This design was run with a modified .lib file in place of the original IHP SG13G2 PDK's. Gate delays, capacitances and power were changed (see the excerpt below), so these are not the results of the original IHP SG13G2. The PDK's .lef, .gds and wire RC files are unchanged.

### src/rtl/seq_mult_pkg.sv
// Shared types and helpers for the seq_mult_hs shift-add multiplier.
// Optional build macro used by the top: SEQ_MULT_EARLY_TERM_EN.
package seq_mult_pkg;

  typedef enum logic [1:0] {
    IDLE = 2'd0,
    CALC = 2'd1,
    DONE = 2'd2
  } state_e;

  // Bit-counter width able to hold the value WIDTH.
  function automatic int cnt_width(input int width);
    return $clog2(width + 1);
  endfunction

  // Two's-complement negate when neg is set; callers size-cast the result.
  function automatic logic [31:0] cond_neg(input logic [31:0] val, input logic neg);
    return neg ? (~val + 32'd1) : val;
  endfunction

endpackage

### src/rtl/seq_mult_abs.sv
// Operand magnitude former: WIDTH-bit value plus signed flag in,
// WIDTH+1-bit magnitude (room for -2^(WIDTH-1)) and sign bit out.
module seq_mult_abs
  import seq_mult_pkg::*;
#(
  parameter int WIDTH = 4
) (
  input  logic [WIDTH-1:0] i_val,
  input  logic             i_signed,
  output logic [WIDTH:0]   o_mag,
  output logic             o_neg
);

  logic [WIDTH:0] w_ext;

  always_comb begin
    o_neg = i_signed & i_val[WIDTH-1];
    w_ext = {o_neg, i_val};
    o_mag = (WIDTH+1)'(cond_neg(32'(w_ext), o_neg));
  end

endmodule

### src/rtl/seq_mult_hs.sv
// Sequential shift-add multiplier with valid/ready handshakes on both sides.
// Build macro SEQ_MULT_EARLY_TERM_EN: leave CALC as soon as the multiplier runs out of set bits.
module seq_mult_hs
  import seq_mult_pkg::*;
#(
  parameter int WIDTH = 4
) (
  input  logic                 clk,
  input  logic                 rst_n,
  input  logic                 in_valid,
  output logic                 in_ready,
  input  logic [WIDTH-1:0]     a,
  input  logic [WIDTH-1:0]     b,
  input  logic                 signed_mode,
  output logic                 out_valid,
  input  logic                 out_ready,
  output logic [2*WIDTH-1:0]   product,
  output logic                 busy
);

  localparam int CNT_W = cnt_width(WIDTH);
  localparam int PW    = 2 * WIDTH;

  state_e           r_state;
  state_e           w_state_nxt;
  logic [PW-1:0]    r_acc;
  logic [PW-1:0]    r_mcand;
  logic [WIDTH:0]   r_mplier;
  logic [CNT_W-1:0] r_cnt;
  logic             r_neg;
  logic [PW-1:0]    r_product;

  logic [WIDTH:0]   w_mag_a;
  logic [WIDTH:0]   w_mag_b;
  logic             w_sgn_a;
  logic             w_sgn_b;
  logic             w_accept;
  logic             w_last;
  logic [PW-1:0]    w_acc_nxt;
  logic [WIDTH:0]   w_mplier_shr;
  logic [CNT_W-1:0] w_cnt_nxt;
  logic [PW-1:0]    w_prod_nxt;

  seq_mult_abs #(.WIDTH(WIDTH)) u_abs_a (
    .i_val    (a),
    .i_signed (signed_mode),
    .o_mag    (w_mag_a),
    .o_neg    (w_sgn_a)
  );

  seq_mult_abs #(.WIDTH(WIDTH)) u_abs_b (
    .i_val    (b),
    .i_signed (signed_mode),
    .o_mag    (w_mag_b),
    .o_neg    (w_sgn_b)
  );

  always_comb begin
    w_acc_nxt    = r_mplier[0] ? (r_acc + r_mcand) : r_acc;
    w_mplier_shr = r_mplier >> 1;
    w_cnt_nxt    = r_cnt - 1'b1;
    w_prod_nxt   = PW'(cond_neg(32'(w_acc_nxt), r_neg));
`ifdef SEQ_MULT_EARLY_TERM_EN
    w_last       = (w_cnt_nxt == '0) || (w_mplier_shr == '0);
`else
    w_last       = (w_cnt_nxt == '0);
`endif
  end

  // Handshake outputs decode from state only, so out_ready never reaches in_ready.
  always_comb begin
    w_state_nxt = r_state;
    in_ready    = 1'b0;
    out_valid   = 1'b0;
    busy        = 1'b0;
    w_accept    = 1'b0;
    case (r_state)
      IDLE: begin
        in_ready = 1'b1;
        if (in_valid) begin
          w_accept    = 1'b1;
          w_state_nxt = CALC;
        end
      end
      CALC: begin
        busy = 1'b1;
        if (w_last) w_state_nxt = DONE;
      end
      DONE: begin
        busy      = 1'b1;
        out_valid = 1'b1;
        if (out_ready) w_state_nxt = IDLE;
      end
      default: w_state_nxt = IDLE;
    endcase
  end

  always_ff @(posedge clk) begin
    if (!rst_n) r_state <= IDLE;
    else        r_state <= w_state_nxt;
  end

  always_ff @(posedge clk) begin
    if (!rst_n) begin
      r_acc     <= '0;
      r_mcand   <= '0;
      r_mplier  <= '0;
      r_cnt     <= '0;
      r_neg     <= 1'b0;
      r_product <= '0;
    end else if (w_accept) begin
      r_acc     <= '0;
      r_mcand   <= {{(PW-WIDTH-1){1'b0}}, w_mag_a};
      r_mplier  <= w_mag_b;
      r_cnt     <= CNT_W'(WIDTH);
      r_neg     <= w_sgn_a ^ w_sgn_b;
    end else if (r_state == CALC) begin
      r_acc     <= w_acc_nxt;
      r_mcand   <= r_mcand << 1;
      r_mplier  <= w_mplier_shr;
      r_cnt     <= w_cnt_nxt;
      if (w_last) r_product <= w_prod_nxt;
    end
  end

  assign product = r_product;

endmodule
### config.mk
export PLATFORM = ihp-sg13g2
export DESIGN_NAME = seq_mult_hs
export DESIGN_NICKNAME = d
export VERILOG_FILES = /design/src/rtl/seq_mult_pkg.sv /design/src/rtl/seq_mult_abs.sv /design/src/rtl/seq_mult_hs.sv
export SDC_FILE = /design/constraint.sdc
export NUM_CORES = 1
export LEC_CHECK = 0
export BUFFER_PORTS_ARGS = -buffer_cell sg13g2_buf_2
export CAP_MARGIN = 10
export CORE_ASPECT_RATIO = 1.75
export CORE_UTILIZATION = 48
export DETAILED_ROUTE_END_ITERATION = 8
export LIB_FILES = /design/modified/sg13g2_stdcell_typ_1p20V_25C.lib
export PLACE_DENSITY = 0.76
export SYNTH_ARGS = -nofsm -noshare
export SYNTH_HDL_FRONTEND = slang
export SYNTH_HIERARCHICAL = 1
export SYNTH_SLANG_ARGS = --single-unit
### constraint.sdc
create_clock -name clk -period 3.7 [get_ports clk]
set_clock_uncertainty 0.05 [all_clocks]
set_input_delay 0.555 -clock clk [delete_from_list [all_inputs] [get_ports clk]]
set_output_delay 0.555 -clock clk [all_outputs]
set_load 0.02 [all_outputs]
### ihp-sg13g2_excerpts/config.mk
# From ihp-sg13g2/config.mk (excerpt)
# A value set with ?= is a default, which the design's own settings replace.
export DONT_USE_CELLS += \
sg13g2_lgcp_1 \
sg13g2_sighold \
sg13g2_slgcp_1 \
sg13g2_dfrbp_2
export IO_PLACER_V ?= Metal2
export IO_PLACER_H ?= Metal3
export CORE_MARGIN ?= 17.5
export PLACE_DENSITY ?= 0.65
export MIN_ROUTING_LAYER    ?= Metal2
export MAX_ROUTING_LAYER    ?= Metal5
### ihp-sg13g2_excerpts/tech.lef
# From ihp-sg13g2/lef/sg13g2_tech.lef (excerpt)
LAYER Metal1
  TYPE ROUTING ;
  DIRECTION HORIZONTAL ;
  PITCH 0.42 ;
  WIDTH 0.16 ;
END Metal1
LAYER Metal2
  TYPE ROUTING ;
  DIRECTION VERTICAL ;
  PITCH 0.48 ;
  WIDTH 0.20 ;
END Metal2
LAYER Metal3
  TYPE ROUTING ;
  DIRECTION HORIZONTAL ;
  PITCH 0.42 ;
  WIDTH 0.20 ;
END Metal3
LAYER Metal4
  TYPE ROUTING ;
  DIRECTION VERTICAL ;
  PITCH 0.48 ;
  WIDTH 0.20 ;
END Metal4
LAYER Metal5
  TYPE ROUTING ;
  DIRECTION HORIZONTAL ;
  PITCH 0.42 ;
  WIDTH 0.20 ;
END Metal5
# From ihp-sg13g2/lef/sg13g2_stdcell.lef (excerpt)
SITE CoreSite
  CLASS CORE ;
  SIZE 0.48 BY 3.78 ;
END CoreSite
### ihp-sg13g2_excerpts/setRC.tcl
# From ihp-sg13g2/setRC.tcl (excerpt)
# kohm/um and pF/um, for estimates until the routed wires are extracted.
set_layer_rc -layer Metal2 -resistance 2.53519E-03 -capacitance 1.69121E-04
set_layer_rc -layer Metal3 -resistance 1.54329E-03 -capacitance 1.82832E-04
set_layer_rc -layer Metal4 -resistance 6.31424E-04 -capacitance 1.66454E-04
set_layer_rc -layer Metal5 -resistance 6.84051E-04 -capacitance 8.57431E-05
set_wire_rc -signal -resistance 2.07259E-03 -capacitance 1.73072E-04
set_wire_rc -clock -resistance 2.48603E-03 -capacitance 1.44812E-04
### ihp-sg13g2_excerpts/modified/cells.lib
/* modified .lib (not the original values) */
/* Excerpt of the modified library that the flow read. It holds, for a selection of cell families,
   the type with the most instances after synthesis of run 1. It also covers part of the worst setup
   path after synthesis of run 1. Some of that path's arcs have their delay table, with only the
   index points near the path's slews and loads. Where several tables fit an arc's edges, the
   slowest sets its delay; tables that set no delay on this path are left out. Further tables are
   examples, with their first few index points only. Everything else is left out. */
/* /design/modified/sg13g2_stdcell_typ_1p20V_25C.lib (modified) */
library (sg13g2_stdcell_typ_1p20V_25C) {
  delay_model : table_lookup;
  capacitive_load_unit (1,pf);
  leakage_power_unit : "1pW";
  time_unit : "1ns";
  voltage_unit : "1V";
  nom_voltage : 1.2;
  power_lut_template (POWER_7x7ds1) {
    variable_1 : input_transition_time;
    variable_2 : total_output_net_capacitance;
  }
  lu_table_template (TIMING_DELAY_7x7ds1) {
    variable_1 : input_net_transition;
    variable_2 : total_output_net_capacitance;
  }
  power_lut_template (passive_POWER_7x1ds1) {
    variable_1 : input_transition_time;
  }
  cell (sg13g2_a21o_1) {
    area : 12.7008;
    pin (X) {
      direction : "output";
      function : "((A1*A2)+B1)";
      max_capacitance : 0.3;
      timing () {
        related_pin : "A2";
        timing_sense : positive_unate;
        timing_type : combinational;
        when : "!B1";
        cell_rise (TIMING_DELAY_7x7ds1) {
          index_1 ("0.0186, 0.0966, 0.174");
          index_2 ("0.001, 0.0234");
          values ( \
            "0.144821, 0.265525", \
            "0.201628, 0.323057", \
            "0.243112, 0.366414" \
          );
        }
      }
    }
    pin (A1) {
      direction : "input";
      capacitance : 0.00323392;
    }
    pin (A2) {
      direction : "input";
      capacitance : 0.00334073;
    }
    pin (B1) {
      direction : "input";
      capacitance : 0.00313164;
    }
  }
  cell (sg13g2_a21oi_1) {
    area : 9.072;
    cell_leakage_power : 313.667;
    pin (Y) {
      direction : "output";
      function : "!((A1*A2)+B1)";
      max_capacitance : 0.3;
      internal_power () {
        related_pin : "B1";
        rise_power (POWER_7x7ds1) {
          index_1 ("0.0186, 0.0966, 0.174");
          index_2 ("0.001, 0.0234");
          values ( \
            "0.00163154, 0.00195706", \
            "0.00158829, 0.00177601", \
            "0.00170033, 0.00172032" \
          );
        }
      }
    }
    pin (A1) {
      direction : "input";
      capacitance : 0.00358656;
    }
    pin (A2) {
      direction : "input";
      capacitance : 0.00362889;
    }
    pin (B1) {
      direction : "input";
      capacitance : 0.00342517;
    }
  }
  cell (sg13g2_and2_1) {
    area : 9.072;
    cell_leakage_power : 229.809;
    pin (X) {
      direction : "output";
      function : "(A*B)";
      max_capacitance : 0.3;
    }
    pin (A) {
      direction : "input";
      capacitance : 0.00272054;
    }
    pin (B) {
      direction : "input";
      capacitance : 0.00271365;
    }
  }
  cell (sg13g2_and2_2) {
    area : 10.8864;
    pin (X) {
      direction : "output";
      function : "(A*B)";
      max_capacitance : 0.6;
      timing () {
        related_pin : "B";
        timing_sense : positive_unate;
        timing_type : combinational;
        cell_fall (TIMING_DELAY_7x7ds1) {
          index_1 ("0.0186, 0.0966");
          index_2 ("0.001, 0.0468");
          values ( \
            "0.0804568, 0.150305", \
            "0.123278, 0.194063" \
          );
        }
      }
    }
    pin (A) {
      direction : "input";
      capacitance : 0.00271634;
    }
    pin (B) {
      direction : "input";
      capacitance : 0.00273195;
    }
  }
  cell (sg13g2_buf_1) {
    area : 7.2576;
    cell_leakage_power : 276.896;
    pin (X) {
      direction : "output";
      function : "A";
      max_capacitance : 0.3;
    }
    pin (A) {
      direction : "input";
      capacitance : 0.00212759;
    }
  }
  cell (sg13g2_buf_8) {
    area : 23.5872;
    pin (X) {
      direction : "output";
      function : "A";
      max_capacitance : 2.4;
      timing () {
        related_pin : "A";
        timing_sense : positive_unate;
        timing_type : combinational;
        cell_fall (TIMING_DELAY_7x7ds1) {
          index_1 ("0.0186, 0.0966");
          index_2 ("0.001, 0.1872");
          values ( \
            "0.10843, 0.221164", \
            "0.172341, 0.287156" \
          );
        }
      }
    }
    pin (A) {
      direction : "input";
      capacitance : 0.00805183;
    }
  }
  cell (sg13g2_dfrbpq_1) {
    area : 48.9888;
    cell_leakage_power : 1347.76;
    pin (Q) {
      direction : "output";
      function : "IQ";
      max_capacitance : 0.3;
      timing () {
        related_pin : "CLK";
        timing_sense : non_unate;
        timing_type : rising_edge;
        cell_fall (TIMING_DELAY_7x7ds1) {
          index_1 ("0.0186, 0.0966");
          index_2 ("0.001, 0.0234");
          values ( \
            "0.178971, 0.242577", \
            "0.222597, 0.286349" \
          );
        }
      }
    }
    pin (CLK) {
      direction : "input";
      capacitance : 0.00329592;
      internal_power () {
        rise_power (passive_POWER_7x1ds1) {
          index_1 ("0.0186, 0.0966, 0.174");
          values ( \
            "0.00850604, 0.00820859, 0.00822891" \
          );
        }
      }
    }
    pin (D) {
      direction : "input";
      capacitance : 0.00168935;
    }
    pin (RESET_B) {
      direction : "input";
      capacitance : 0.00605313;
    }
    ff (IQ,IQN) {
      clear : "RESET_B'";
      clocked_on : "CLK";
      next_state : "D";
    }
  }
  cell (sg13g2_inv_1) {
    area : 5.4432;
    cell_leakage_power : 83.1642;
    pin (Y) {
      direction : "output";
      function : "!(A)";
      max_capacitance : 0.3;
      timing () {
        related_pin : "A";
        timing_sense : negative_unate;
        timing_type : combinational;
        cell_rise (TIMING_DELAY_7x7ds1) {
          index_1 ("0.0186, 0.0966");
          index_2 ("0.001, 0.0234");
          values ( \
            "0.0289962, 0.119705", \
            "0.0561651, 0.179604" \
          );
        }
      }
    }
    pin (A) {
      direction : "input";
      capacitance : 0.0030395;
    }
  }
  cell (sg13g2_mux2_1) {
    area : 18.144;
    cell_leakage_power : 371.972;
    pin (X) {
      direction : "output";
      function : "(!S*A0)+(S*A1)";
      max_capacitance : 0.3;
      timing () {
        related_pin : "S";
        timing_sense : negative_unate;
        timing_type : combinational;
        when : "(A0 * !A1)";
        cell_rise (TIMING_DELAY_7x7ds1) {
          index_1 ("0.0966, 0.174, 0.3294, 0.6408");
          index_2 ("0.001, 0.0234, 0.039");
          values ( \
            "0.162261, 0.237848, 0.285478", \
            "0.184835, 0.260393, 0.307937", \
            "0.216875, 0.292504, 0.340115", \
            "0.261181, 0.337069, 0.384687" \
          );
        }
      }
    }
    pin (A0) {
      direction : "input";
      capacitance : 0.00319763;
    }
    pin (A1) {
      direction : "input";
      capacitance : 0.0033173;
    }
    pin (S) {
      direction : "input";
      capacitance : 0.00580786;
    }
  }
  cell (sg13g2_nand2_1) {
    area : 7.2576;
    cell_leakage_power : 129.993;
    pin (Y) {
      direction : "output";
      function : "!(A*B)";
      max_capacitance : 0.3;
      internal_power () {
        related_pin : "B";
        rise_power (POWER_7x7ds1) {
          index_1 ("0.0186, 0.0966, 0.174");
          index_2 ("0.001, 0.0234");
          values ( \
            "0.00163043, 0.00175375", \
            "0.00150292, 0.00163996", \
            "0.00160016, 0.00158842" \
          );
        }
      }
    }
    pin (A) {
      direction : "input";
      capacitance : 0.00308795;
    }
    pin (B) {
      direction : "input";
      capacitance : 0.00318659;
    }
  }
  cell (sg13g2_nand4_1) {
    area : 10.8864;
    pin (Y) {
      direction : "output";
      function : "!(A*B*C*D)";
      max_capacitance : 0.3;
      timing () {
        related_pin : "B";
        timing_sense : negative_unate;
        timing_type : combinational;
        cell_fall (TIMING_DELAY_7x7ds1) {
          index_1 ("0.0186, 0.0966, 0.174");
          index_2 ("0.001, 0.0234");
          values ( \
            "0.112533, 0.393733", \
            "0.153425, 0.444336", \
            "0.182547, 0.49232" \
          );
        }
      }
    }
    pin (A) {
      direction : "input";
      capacitance : 0.003072;
    }
    pin (B) {
      direction : "input";
      capacitance : 0.00322106;
    }
    pin (C) {
      direction : "input";
      capacitance : 0.0032411;
    }
    pin (D) {
      direction : "input";
      capacitance : 0.00320929;
    }
  }
  cell (sg13g2_nor2_1) {
    area : 7.2576;
    cell_leakage_power : 185.749;
    pin (Y) {
      direction : "output";
      function : "!(A+B)";
      max_capacitance : 0.3;
      timing () {
        related_pin : "A";
        timing_sense : negative_unate;
        timing_type : combinational;
        cell_rise (TIMING_DELAY_7x7ds1) {
          index_1 ("0.0186, 0.0966, 0.174");
          index_2 ("0.001, 0.0234, 0.039");
          values ( \
            "0.0683751, 0.281855, 0.428194", \
            "0.106945, 0.332585, 0.479417", \
            "0.127903, 0.376849, 0.525554" \
          );
        }
      }
    }
    pin (A) {
      direction : "input";
      capacitance : 0.00288865;
    }
    pin (B) {
      direction : "input";
      capacitance : 0.00277311;
    }
  }
  cell (sg13g2_o21ai_1) {
    area : 9.072;
    cell_leakage_power : 350.793;
    pin (Y) {
      direction : "output";
      function : "!((A1+A2)*B1)";
      max_capacitance : 0.3;
      timing () {
        related_pin : "A1";
        timing_sense : negative_unate;
        timing_type : combinational;
        cell_fall (TIMING_DELAY_7x7ds1) {
          index_1 ("0.3294, 0.6408");
          index_2 ("0.001, 0.0234, 0.039");
          values ( \
            "0.173893, 0.397096, 0.514724", \
            "0.214644, 0.512394, 0.654996" \
          );
        }
      }
    }
    pin (A1) {
      direction : "input";
      capacitance : 0.0028321;
    }
    pin (A2) {
      direction : "input";
      capacitance : 0.0028061;
    }
    pin (B1) {
      direction : "input";
      capacitance : 0.00269609;
    }
  }
  cell (sg13g2_or3_1) {
    area : 12.7008;
    cell_leakage_power : 168.254;
    pin (X) {
      direction : "output";
      function : "(A+B+C)";
      max_capacitance : 0.3;
    }
    pin (A) {
      direction : "input";
      capacitance : 0.00256829;
    }
    pin (B) {
      direction : "input";
      capacitance : 0.00250235;
    }
    pin (C) {
      direction : "input";
      capacitance : 0.00237905;
    }
  }
  cell (sg13g2_or4_2) {
    area : 16.3296;
    pin (X) {
      direction : "output";
      function : "(A+B+C+D)";
      max_capacitance : 0.6;
      timing () {
        related_pin : "D";
        timing_sense : positive_unate;
        timing_type : combinational;
        cell_rise (TIMING_DELAY_7x7ds1) {
          index_1 ("0.3294, 0.6408");
          index_2 ("0.001, 0.0468, 0.078");
          values ( \
            "0.181691, 0.265497, 0.309376", \
            "0.239063, 0.332907, 0.377607" \
          );
        }
      }
    }
    pin (A) {
      direction : "input";
      capacitance : 0.00254224;
    }
    pin (B) {
      direction : "input";
      capacitance : 0.00247018;
    }
    pin (C) {
      direction : "input";
      capacitance : 0.00243887;
    }
    pin (D) {
      direction : "input";
      capacitance : 0.00235428;
    }
  }
  cell (sg13g2_tielo) {
    area : 7.2576;
    cell_leakage_power : 132.472;
    pin (L_LO) {
      direction : "output";
      function : "0";
    }
  }
  cell (sg13g2_xnor2_1) {
    area : 14.5152;
    cell_leakage_power : 444.069;
    pin (Y) {
      direction : "output";
      function : "!(A^B)";
      max_capacitance : 0.3;
      timing () {
        related_pin : "A";
        timing_sense : non_unate;
        timing_type : combinational;
        cell_rise (TIMING_DELAY_7x7ds1) {
          index_1 ("0.0186, 0.0966");
          index_2 ("0.001, 0.0234, 0.039");
          values ( \
            "0.0739787, 0.253524, 0.375832", \
            "0.111435, 0.297273, 0.420075" \
          );
        }
      }
    }
    pin (A) {
      direction : "input";
      capacitance : 0.00494718;
    }
    pin (B) {
      direction : "input";
      capacitance : 0.00447771;
    }
  }
}
Results with the modified .lib:
; Cells and area after synthesis of run 1, for the excerpt's cell types
[synth_cells_by_type]
columns = cell, count, total_area_um2
row1 = nand2_1, 43, 312.1
row2 = a21oi_1, 38, 344.7
row3 = nor2_1, 38, 275.8
row4 = dfrbpq_1, 35, 1714.6
row5 = o21ai_1, 25, 226.8
row6 = xnor2_1, 19, 275.8
row7 = buf_1, 18, 130.6
row8 = inv_1, 15, 81.6
row9 = and2_1, 7, 63.5
row10 = or3_1, 5, 63.5
row11 = nand4_1, 4, 43.5
row12 = buf_8, 3, 70.8
row13 = a21o_1, 3, 38.1
row14 = and2_2, 3, 32.7
row15 = tielo, 2, 14.5
row16 = mux2_1, 1, 18.1
row17 = or4_2, 1, 16.3
row18 = other types (18), 71, 778.0
row19 = all cells, 331, 4501.1

; Worst setup path after synthesis of run 1, arc by arc
; Ideal clock, no wire load.
[synth_path_start]
path_kind = reg2reg
launch_clock_arrival_ns = 0.0000
[synth_path_arcs]
columns = cell, arc, edge_in_out, in_slew_ns, fanout, output_load_pF, arc_delay_ns
row1 = dfrbpq_1, CLK to Q, rise to fall, 0.0000, 1, 0.0079, 0.1882
row2 = buf_8, A to X, fall to fall, 0.0398, 9, 0.0314, 0.1443
row3 = and2_2, B to X, fall to fall, 0.0481, 3, 0.0115, 0.1127
row4 = a221oi_1, B2 to Y, fall to rise, 0.0369, 7, 0.0209, 0.4995
row5 = o21ai_1, A1 to Y, rise to fall, 0.5576, 6, 0.0186, 0.4215
row6 = a221oi_1, B1 to Y, fall to rise, 0.3050, 3, 0.0089, 0.4212
row7 = or4_2, D to X, rise to rise, 0.3316, 3, 0.0104, 0.1993
row8 = a21o_1, A2 to X, rise to rise, 0.0490, 2, 0.0066, 0.1974
row9 = nand4_1, B to Y, rise to fall, 0.0823, 1, 0.0058, 0.2073
row10 = mux2_1, S to X, fall to rise, 0.1877, 1, 0.0031, 0.1948
row11 = nand3_1, A to Y, rise to fall, 0.0357, 1, 0.0017, 0.0851
[synth_path_end]
arrival_time_ns = 2.6714
required_ns = 3.4893
path_slack_ns = 0.8179

Results with the modified .lib:
==> results of run 1 <==
==> layer usage <==
| layer | global-route usage, % | up-vias |
|---|---|---|
| Metal5 | 0 | - |
| Metal2 | 22.6 | 1067 |
| Metal1 | - | 1243 |
| Metal3 | 7.70 | 99 |
| Metal4 | 0.334 | 0 |
==> layout by cell type, fill, tap and decap left out, drive strengths merged, types with 6 or more instances in the layout <==
master / instances
a21oi: 38
a22oi: 11
and2: 10
buf: 55
dfrbpq: 35
inv: 15
nand2: 43
nand2b: 6
nand3: 7
nor2: 38
nor3: 14
o21ai: 25
tiehi: 35
xnor2: 19
==> layout make-up <==
type	instances	area share (%)
clock buffer	14	4.02
tie	37	5.31
multi-input combinational	254	48.4
sequential	35	33.9
inverter	15	1.61
timing repair buffer	41	6.74
==> worst max path at each step <==
stage | start | end
global route | r_mcand[0] | product[7]
floorplan | r_acc[0] | product[7]
finish | r_mcand[0] | product[7]
global placement | r_mcand[0] | product[7]
detailed placement | r_mcand[0] | product[7]
CTS | r_mcand[0] | product[7]
==> stage by stage <==
| step | hold slack [ns] | power [uW] | setup slack, ns | cells |
|---|---|---|---|---|
| final | 0.361 | 670 | 0.585 | 396 |
| after global routing | 0.394 | 703 | 0.324 | 396 |
| after CTS | 0.366 | 674 | 0.633 | 396 |
| after detailed placement | 0.340 | 496 | 0.661 | 382 |
| after global placement | 0.322 | 494 | 0.800 | 382 |
| after floorplan | 0.297 | 474 | 0.818 | 365 |
==> logic make-up (layout without fill, tap and decap cells) <==
group,after synthesis,count (layout)
other,3,37
AOI/OAI and AO/OA,81,81
and+or+nand+nor,148,148
DFF,35,35
muxes,1,1
buffers and inverters,39,70
xor gates and xnor gates,24,24
==> registers in the layout, summed over array words and instances, names as in the netlist <==
| signal | count |
|---|---|
| product | 8 |
| r_acc | 8 |
| r_mcand | 8 |
| r_mplier | 5 |
| r_cnt | 3 |
| r_state | 2 |
| r_neg | 1 |
==> where the power goes <==
group          switching (uW)  total, uW  internal [uW]
Clock                     105        182           76.5
Sequential               9.69        412            403
Combinational            54.1       75.5           21.3
Total                     169        670            501
==> key figures, run 1 <==
Timing
  – Setup TNS: 0 ns
  – Max-fanout violation count: 0
  – Fin crit period: 3.12 ns
  – Achievable Freq: 321 MHz
  – Hold Fails Final Rpt: 0
  – Tcrit/Tclk final: 84.2%
  – Worst-margin pin slew: 0.570 ns
  – RSZ-0062 raised after global routing: false
  – Worst relative slew slack: 77.3%
  – Final setup vio count: 0
  – Max-slew violations: 0

Place
  – HPWL after detailed placement: 6720 um
  – Routability Congestion: 0.487
  – Port bufs: 23
  – Placed inst area: 4860 um^2

Synth
  – Yosys reg bits: 35
  – Area fraction in compound gates after synthesis: 17.5%
  – Count leader, synth: nand2_1
  – Post-synth top cells: 43 x nand2_1, 38 x a21oi_1, 38 x nor2_1
  – Mapped Area: 4500 um^2
  – Synth Flop Type: dfrbpq_1
  – Synth top area cells: dfrbpq_1 38%, a21oi_1 7.7%, nand2_1 6.9%
  – Main combinational cell family by area after synthesis: simple AND/OR/NAND/NOR gates
  – Synth top area share: 38.1%
  – XOR/XNOR Fraction of Synth Area: 7.74%
  – Post-synthesis mux area share: 0.403%
  – Yosys warning total: 5
  – Syn_area_per_cell: 13.6 um^2
  – Mapped Cells: 331
  – Post-synth cell types: 35
  – Sequential fraction of the synthesis area: 38.1%
  – Area leader, netlist: dfrbpq_1
  – Simple-Gate Fraction of Synth Area: 28.8%

Cells and area
  – Syn-to-layout area delta: 12.4%
  – Nets: 406
  – Multi-input logic area: 2450 um^2
  – Register area: 1710 um^2
  – Ratio of cells with drive above 1 in the final layout: 11.4%
  – Fillers: 545
  – Final non-filler cell area: 5060 um^2
  – # diodes: 0
  – Fin util: 56.0%

Route
  – Drt drc: 0
  – Final ANT Viol Nets: 0
  – Top routing layer in use: Metal4
  – Avg Vias per Cell: 6.08
  – First drt pass iteration count: 5
  – WL Metal2: 5090 um
  – DR WL/cell: 21.3 um
  – Metal3 WL: 2800 um
  – Routed wire length: 8440 um
  – Metal4 wire len: 553 um
  – Via count: 2409
  – 1st-iter DRT viols: 216

Setup path
  – CP delay by family, top: compound AO/OA/AOI/OAI gates
  – CP Capture Type: register
  – Reg2Reg Setup Slack: 0.58 ns
  – Slowest CP cell: o21ai_1
  – FF-to-FF path depth: 9
  – Stages on the worst setup path: 9
  – Crit path buf inv count: 0
  – Cell Chain, Critical Path: and2_2 -> a221oi_1 -> o21ai_1 -> a221oi_1 -> o21ai_1 -> a21o_1 -> nand4_1 -> mux2_1 -> nand3_1
  – Worst Path Arrival: 3.35 ns
  – Crit path kind: register to register
  – Worst R2R Start: r_mcand[0]
  – Worst r2r dst: product[7]
  – Crit path launch type: register
  – Crit-path max cell delay: 0.56 ns
  – Worst Path Required: 3.93 ns
  – CP max FO: 8

Pwr
  – PD cells: 132 nW/um^2
  – LEAKAGE: 0.605 uW
  – Peak VDD IR: 0.00183 V

Floorplan
  – Die Y: 163 um
  – Initial Utilization: 49.8%
  – Top Ports: 24
  – Row Count: 33
  – Tap cell count: 0
  – Total Die Area: 17600 um^2
  – Core footprint: 9040 um^2
  – Die X: 108 um

Global routing
  – Number of global-route vias before repair: 2219
  – First-pass GRT wire length: 13900 um
  – Initial antenna violation count: 0
  – Largest net degree at the start of global routing: 9
  – Gr ovfl total: 0
  – Tot GR Track Use: 7.06%

Min path
  – HP Class: register to register
  – Hold path start: r_state[1]
  – WHS Endpoint: r_state[0]
  – Hold Path Stages: 1

Clocking
  – Clk buf depth: 2
  – # hold bufs at CTS: 0
  – CTS H-tree lvls: 3
  – CTS tree: done
  – Clock latency on the worst-skew pair: 0.42 ns
  – PostCTS Resize Cnt: 0
  – CTS clk-pin slew, worst paths: 0.08 ns
  – CTS root buf: buf_4
  – CTS sink cnt: 35
  – CTS Buf Count: 9
  – Total setup buffers inserted after CTS: 0

Outcome
  – Status: finished, final reports clean

Flow run
  – Maxcap violations: 0
No activity file was read; power rests on OpenSTA's default activity.
==> run 2: changes to the inputs <==
ABC_AREA = 1   (was unset)
PLACE_DENSITY = 0.8   (was 0.76)
clock period = 2.7 ns   (was 3.7 ns; I/O delays follow)
Results with the modified .lib:
==> run 2 against run 1 <==
  * Die area down 14%
  * Count of clock-buffer cells in the layout unchanged
  * Via count down 27%
  * Synthesized area down 18%
  * Combinational power up 76%
  * Critical endpoint unchanged
  * Synthesized cell count down 26%
  * Largest cell class unchanged
  * Hold slack worse by 0.067 ns
==> key figures, run 2 <==
Setup path
  – Crit path kind: register to register (unchanged)
  – CP max FO: 3 (was 8)
  – Worst Path Required: 2.94 ns (was 3.93 ns)
  – CP Capture Type: register (unchanged)
  – FF-to-FF path depth: 15 (was 9)
  – Worst Path Arrival: 2.88 ns (was 3.35 ns)
  – Crit path launch type: register (unchanged)

Timing
  – Tcrit/Tclk final: 97.9% (was 84.2%)
  – Max-slew violations: 0 (unchanged)
  – Achievable Freq: 378 MHz (was 321 MHz)
  – Worst-margin pin slew: 0.516 ns (was 0.570 ns)
  – Worst relative slew slack: 79.4% (was 77.3%)
  – Final setup vio count: 0 (unchanged)
  – Max-fanout violation count: 0 (unchanged)
  – RSZ-0062 raised after global routing: true (was false)
  – Fin crit period: 2.64 ns (was 3.12 ns)
  – Hold Fails Final Rpt: 0 (unchanged)

Cells and area
  – Final non-filler cell area: 4510 um^2 (was 5060 um^2)
  – Syn-to-layout area delta: 22.6% (was 12.4%)
  – Most frequent cells in the layout: 35 x tiehi, 31 x nand2_1, 31 x a21oi_1, 31 x buf_1, 31 x dfrbpq_1 (was 43 x nand2_1, 38 x nor2_1, 38 x a21oi_1)
  – Nets: 346 (was 406)
  – Fin util: 60.4% (was 56.0%)
  – # diodes: 0 (unchanged)
  – Ratio of cells with drive above 1 in the final layout: 20.8% (was 11.4%)
  – Leading cell type in the layout, fill and taps excluded: tiehi (was nand2_1)

Floorplan
  – Top Ports: 24 (unchanged)
  – Die X: 101 um (was 108 um)
  – Tap cell count: 0 (unchanged)
  – Row Count: 30 (was 33)
  – Initial Utilization: 49.3% (was 49.8%)
  – Die Y: 151 um (was 163 um)
  – Core footprint: 7460 um^2 (was 9040 um^2)
  – Total Die Area: 15200 um^2 (was 17600 um^2)

Min path
  – HP Class: input port to register (was register to register)
  – Hold Path Stages: 3 (was 1)

Route
  – Metal4 wire len: 110 um (was 553 um)
  – First drt pass iteration count: 5 (unchanged)
  – Via count: 1752 (was 2409)
  – Drt drc: 0 (unchanged)
  – Final ANT Viol Nets: 0 (unchanged)
  – Avg Vias per Cell: 5.21 (was 6.08)
  – Routed wire length: 6360 um (was 8440 um)
  – WL Metal2: 4060 um (was 5090 um)
  – 1st-iter DRT viols: 89 (was 216)
  – Metal3 WL: 2200 um (was 2800 um)
  – DR WL/cell: 18.9 um (was 21.3 um)

Clocking
  – CTS clk-pin slew, worst paths: 0.08 ns (about the same)
  – CTS sink cnt: 35 (unchanged)
  – CTS tree: done (unchanged)
  – CTS root buf: buf_4 (unchanged)
  – CTS H-tree lvls: 3 (unchanged)
  – Clk buf depth: 2 (unchanged)
  – # hold bufs at CTS: 0 (unchanged)
  – Clock latency on the worst-skew pair: 0.44 ns (was 0.42 ns)
  – CTS Buf Count: 9 (unchanged)

Synth
  – Synth top area cells: dfrbpq_1 47%, a21oi_1 7.7%, xnor2_1 7.5% (was dfrbpq_1 38%, a21oi_1 7.7%, nand2_1 6.9%)
  – Yosys reg bits: 35 (unchanged)
  – Synth top area share: 46.6% (was 38.1%)
  – Synth Flop Type: dfrbpq_1 (unchanged)
  – Mapped Area: 3680 um^2 (was 4500 um^2)
  – Post-synth cell types: 26 (was 35)
  – Yosys warning total: 5 (unchanged)
  – Mapped Cells: 245 (was 331)
  – Post-synth top cells: 36 x nand2_1, 35 x dfrbpq_1, 31 x a21oi_1 (was 43 x nand2_1, 38 x a21oi_1, 38 x nor2_1)
  – Count leader, synth: nand2_1 (unchanged)
  – Sequential fraction of the synthesis area: 46.6% (was 38.1%)
  – Area leader, netlist: dfrbpq_1 (unchanged)
  – Syn_area_per_cell: 15.0 um^2 (was 13.6 um^2)

Global routing
  – First-pass GRT wire length: 10300 um (was 13900 um)
  – Tot GR Track Use: 6.34% (was 7.06%)
  – Gr ovfl total: 0 (unchanged)
  – Metal3 Use GR: 7.53% (was 7.70%)
  – Largest net degree at the start of global routing: 9 (unchanged)
  – Number of global-route vias before repair: 1724 (was 2219)
  – Metal4 GRT Util: 0% (was 0.334%)
  – Initial antenna violation count: 0 (unchanged)
  – GR peak layer: Metal2 (unchanged)
  – Metal2 Usage GRT: 19.9% (was 22.6%)

Place
  – Placed inst area: 4180 um^2 (was 4860 um^2)
  – HPWL after detailed placement: 4730 um (was 6720 um)
  – Routability Congestion: 0.476 (was 0.487)
  – Port bufs: 23 (unchanged)

Pwr
  – Peak VDD IR: 0.00237 V (was 0.00183 V)
  – LEAKAGE: 0.464 uW (was 0.605 uW)
  – PD cells: 212 nW/um^2 (was 132 nW/um^2)

Outcome
  – Status: finished, final reports clean (unchanged)

Flow run
  – Maxcap violations: 0 (unchanged)
## run 2: cell count changes after synthesis, sizes merged, moves of 4 or more
cell and change:
a21oi -5, nand2 +8, nand4 -4, and4 -4, nor2 -27, nor3 -12
a221oi -4, nand3 -4, buf -12
## run 2: through the flow
step                setup WS [ns]  hold slack [ns]  power, uW  setup TNS (ns)  cells
floorplan                   0.253            0.354        678               0    279
global placement           0.0267            0.372        709               0    309
detailed placement        -0.0466            0.378        713         -0.0466    309
CTS                        0.0177            0.290        954               0    325
global route               -0.130            0.302       1000          -0.165    336
finish                     0.0561            0.294        956               0    336
## run 2: final timing paths
check | startpoint | slack [ns] | to
setup / recovery | r_acc[0] | 0.06 | product[7]
hold / removal | out_ready | 0.29 | r_state[1]
setup reg to reg | r_acc[0] | 0.06 | product[7]
hold reg to reg | product[0] | 0.40 | product[0]
## run 2: power breakdown
part           total (uW)  internal, uW  switching, uW
clock network         247           105            141
logic                 133          43.1           89.6
registers             576           561           15.1
## run 2: layout make-up
type | instances | area, um^2
Fill cell | 422 | 2950
Multi-Input combinational cell | 179 | 1780
Sequential cell | 35 | 1720
Timing Repair Buffer | 55 | 443
Tie cell | 37 | 269
Clock buffer | 14 | 203
Inverter | 16 | 88.9
## run 2: logic make-up (layout without fill, tap and decap cells)
family	count (synthesis)	count (layout)	synth area share [%]
and+or+nand+nor	86	86	20.2
AOI/OAI and AO/OA	67	67	17.3
DFF	35	35	46.6
buffers and inverters	28	85	4.94
xor gates and xnor gates	26	26	10.3
other	3	37	0.592
## run 2: repair_timing
item | 4_1_cts | 5_1_grt
setup endpoints to repair | 1 | 3
pin swaps | 3 | 11
resized for setup | 4 | 7
setup buffers | 2 | 12
## run 2: critical path, cell delays in order, from the launching register on
cell and delay [ns]:
dfrbpq_2 0.25, nand2_2 0.08, o21ai_1 0.21, buf_1 0.21
xnor2_1 0.14, nand2_1 0.11, o21ai_1 0.12, o21ai_1 0.24
a21oi_2 0.18, o21ai_1 0.18, a21oi_2 0.18, nand2_2 0.13
nand2_2 0.09, xnor2_1 0.14, nor2b_1 0.10, nor2b_2 0.08
## run 2: metal layers
layer | up-vias | part of all wire (%)
Metal1 | 972 | -
Metal5 | - | 0
Metal3 | 27 | 35
Metal4 | 0 | 1.7
Metal2 | 753 | 64
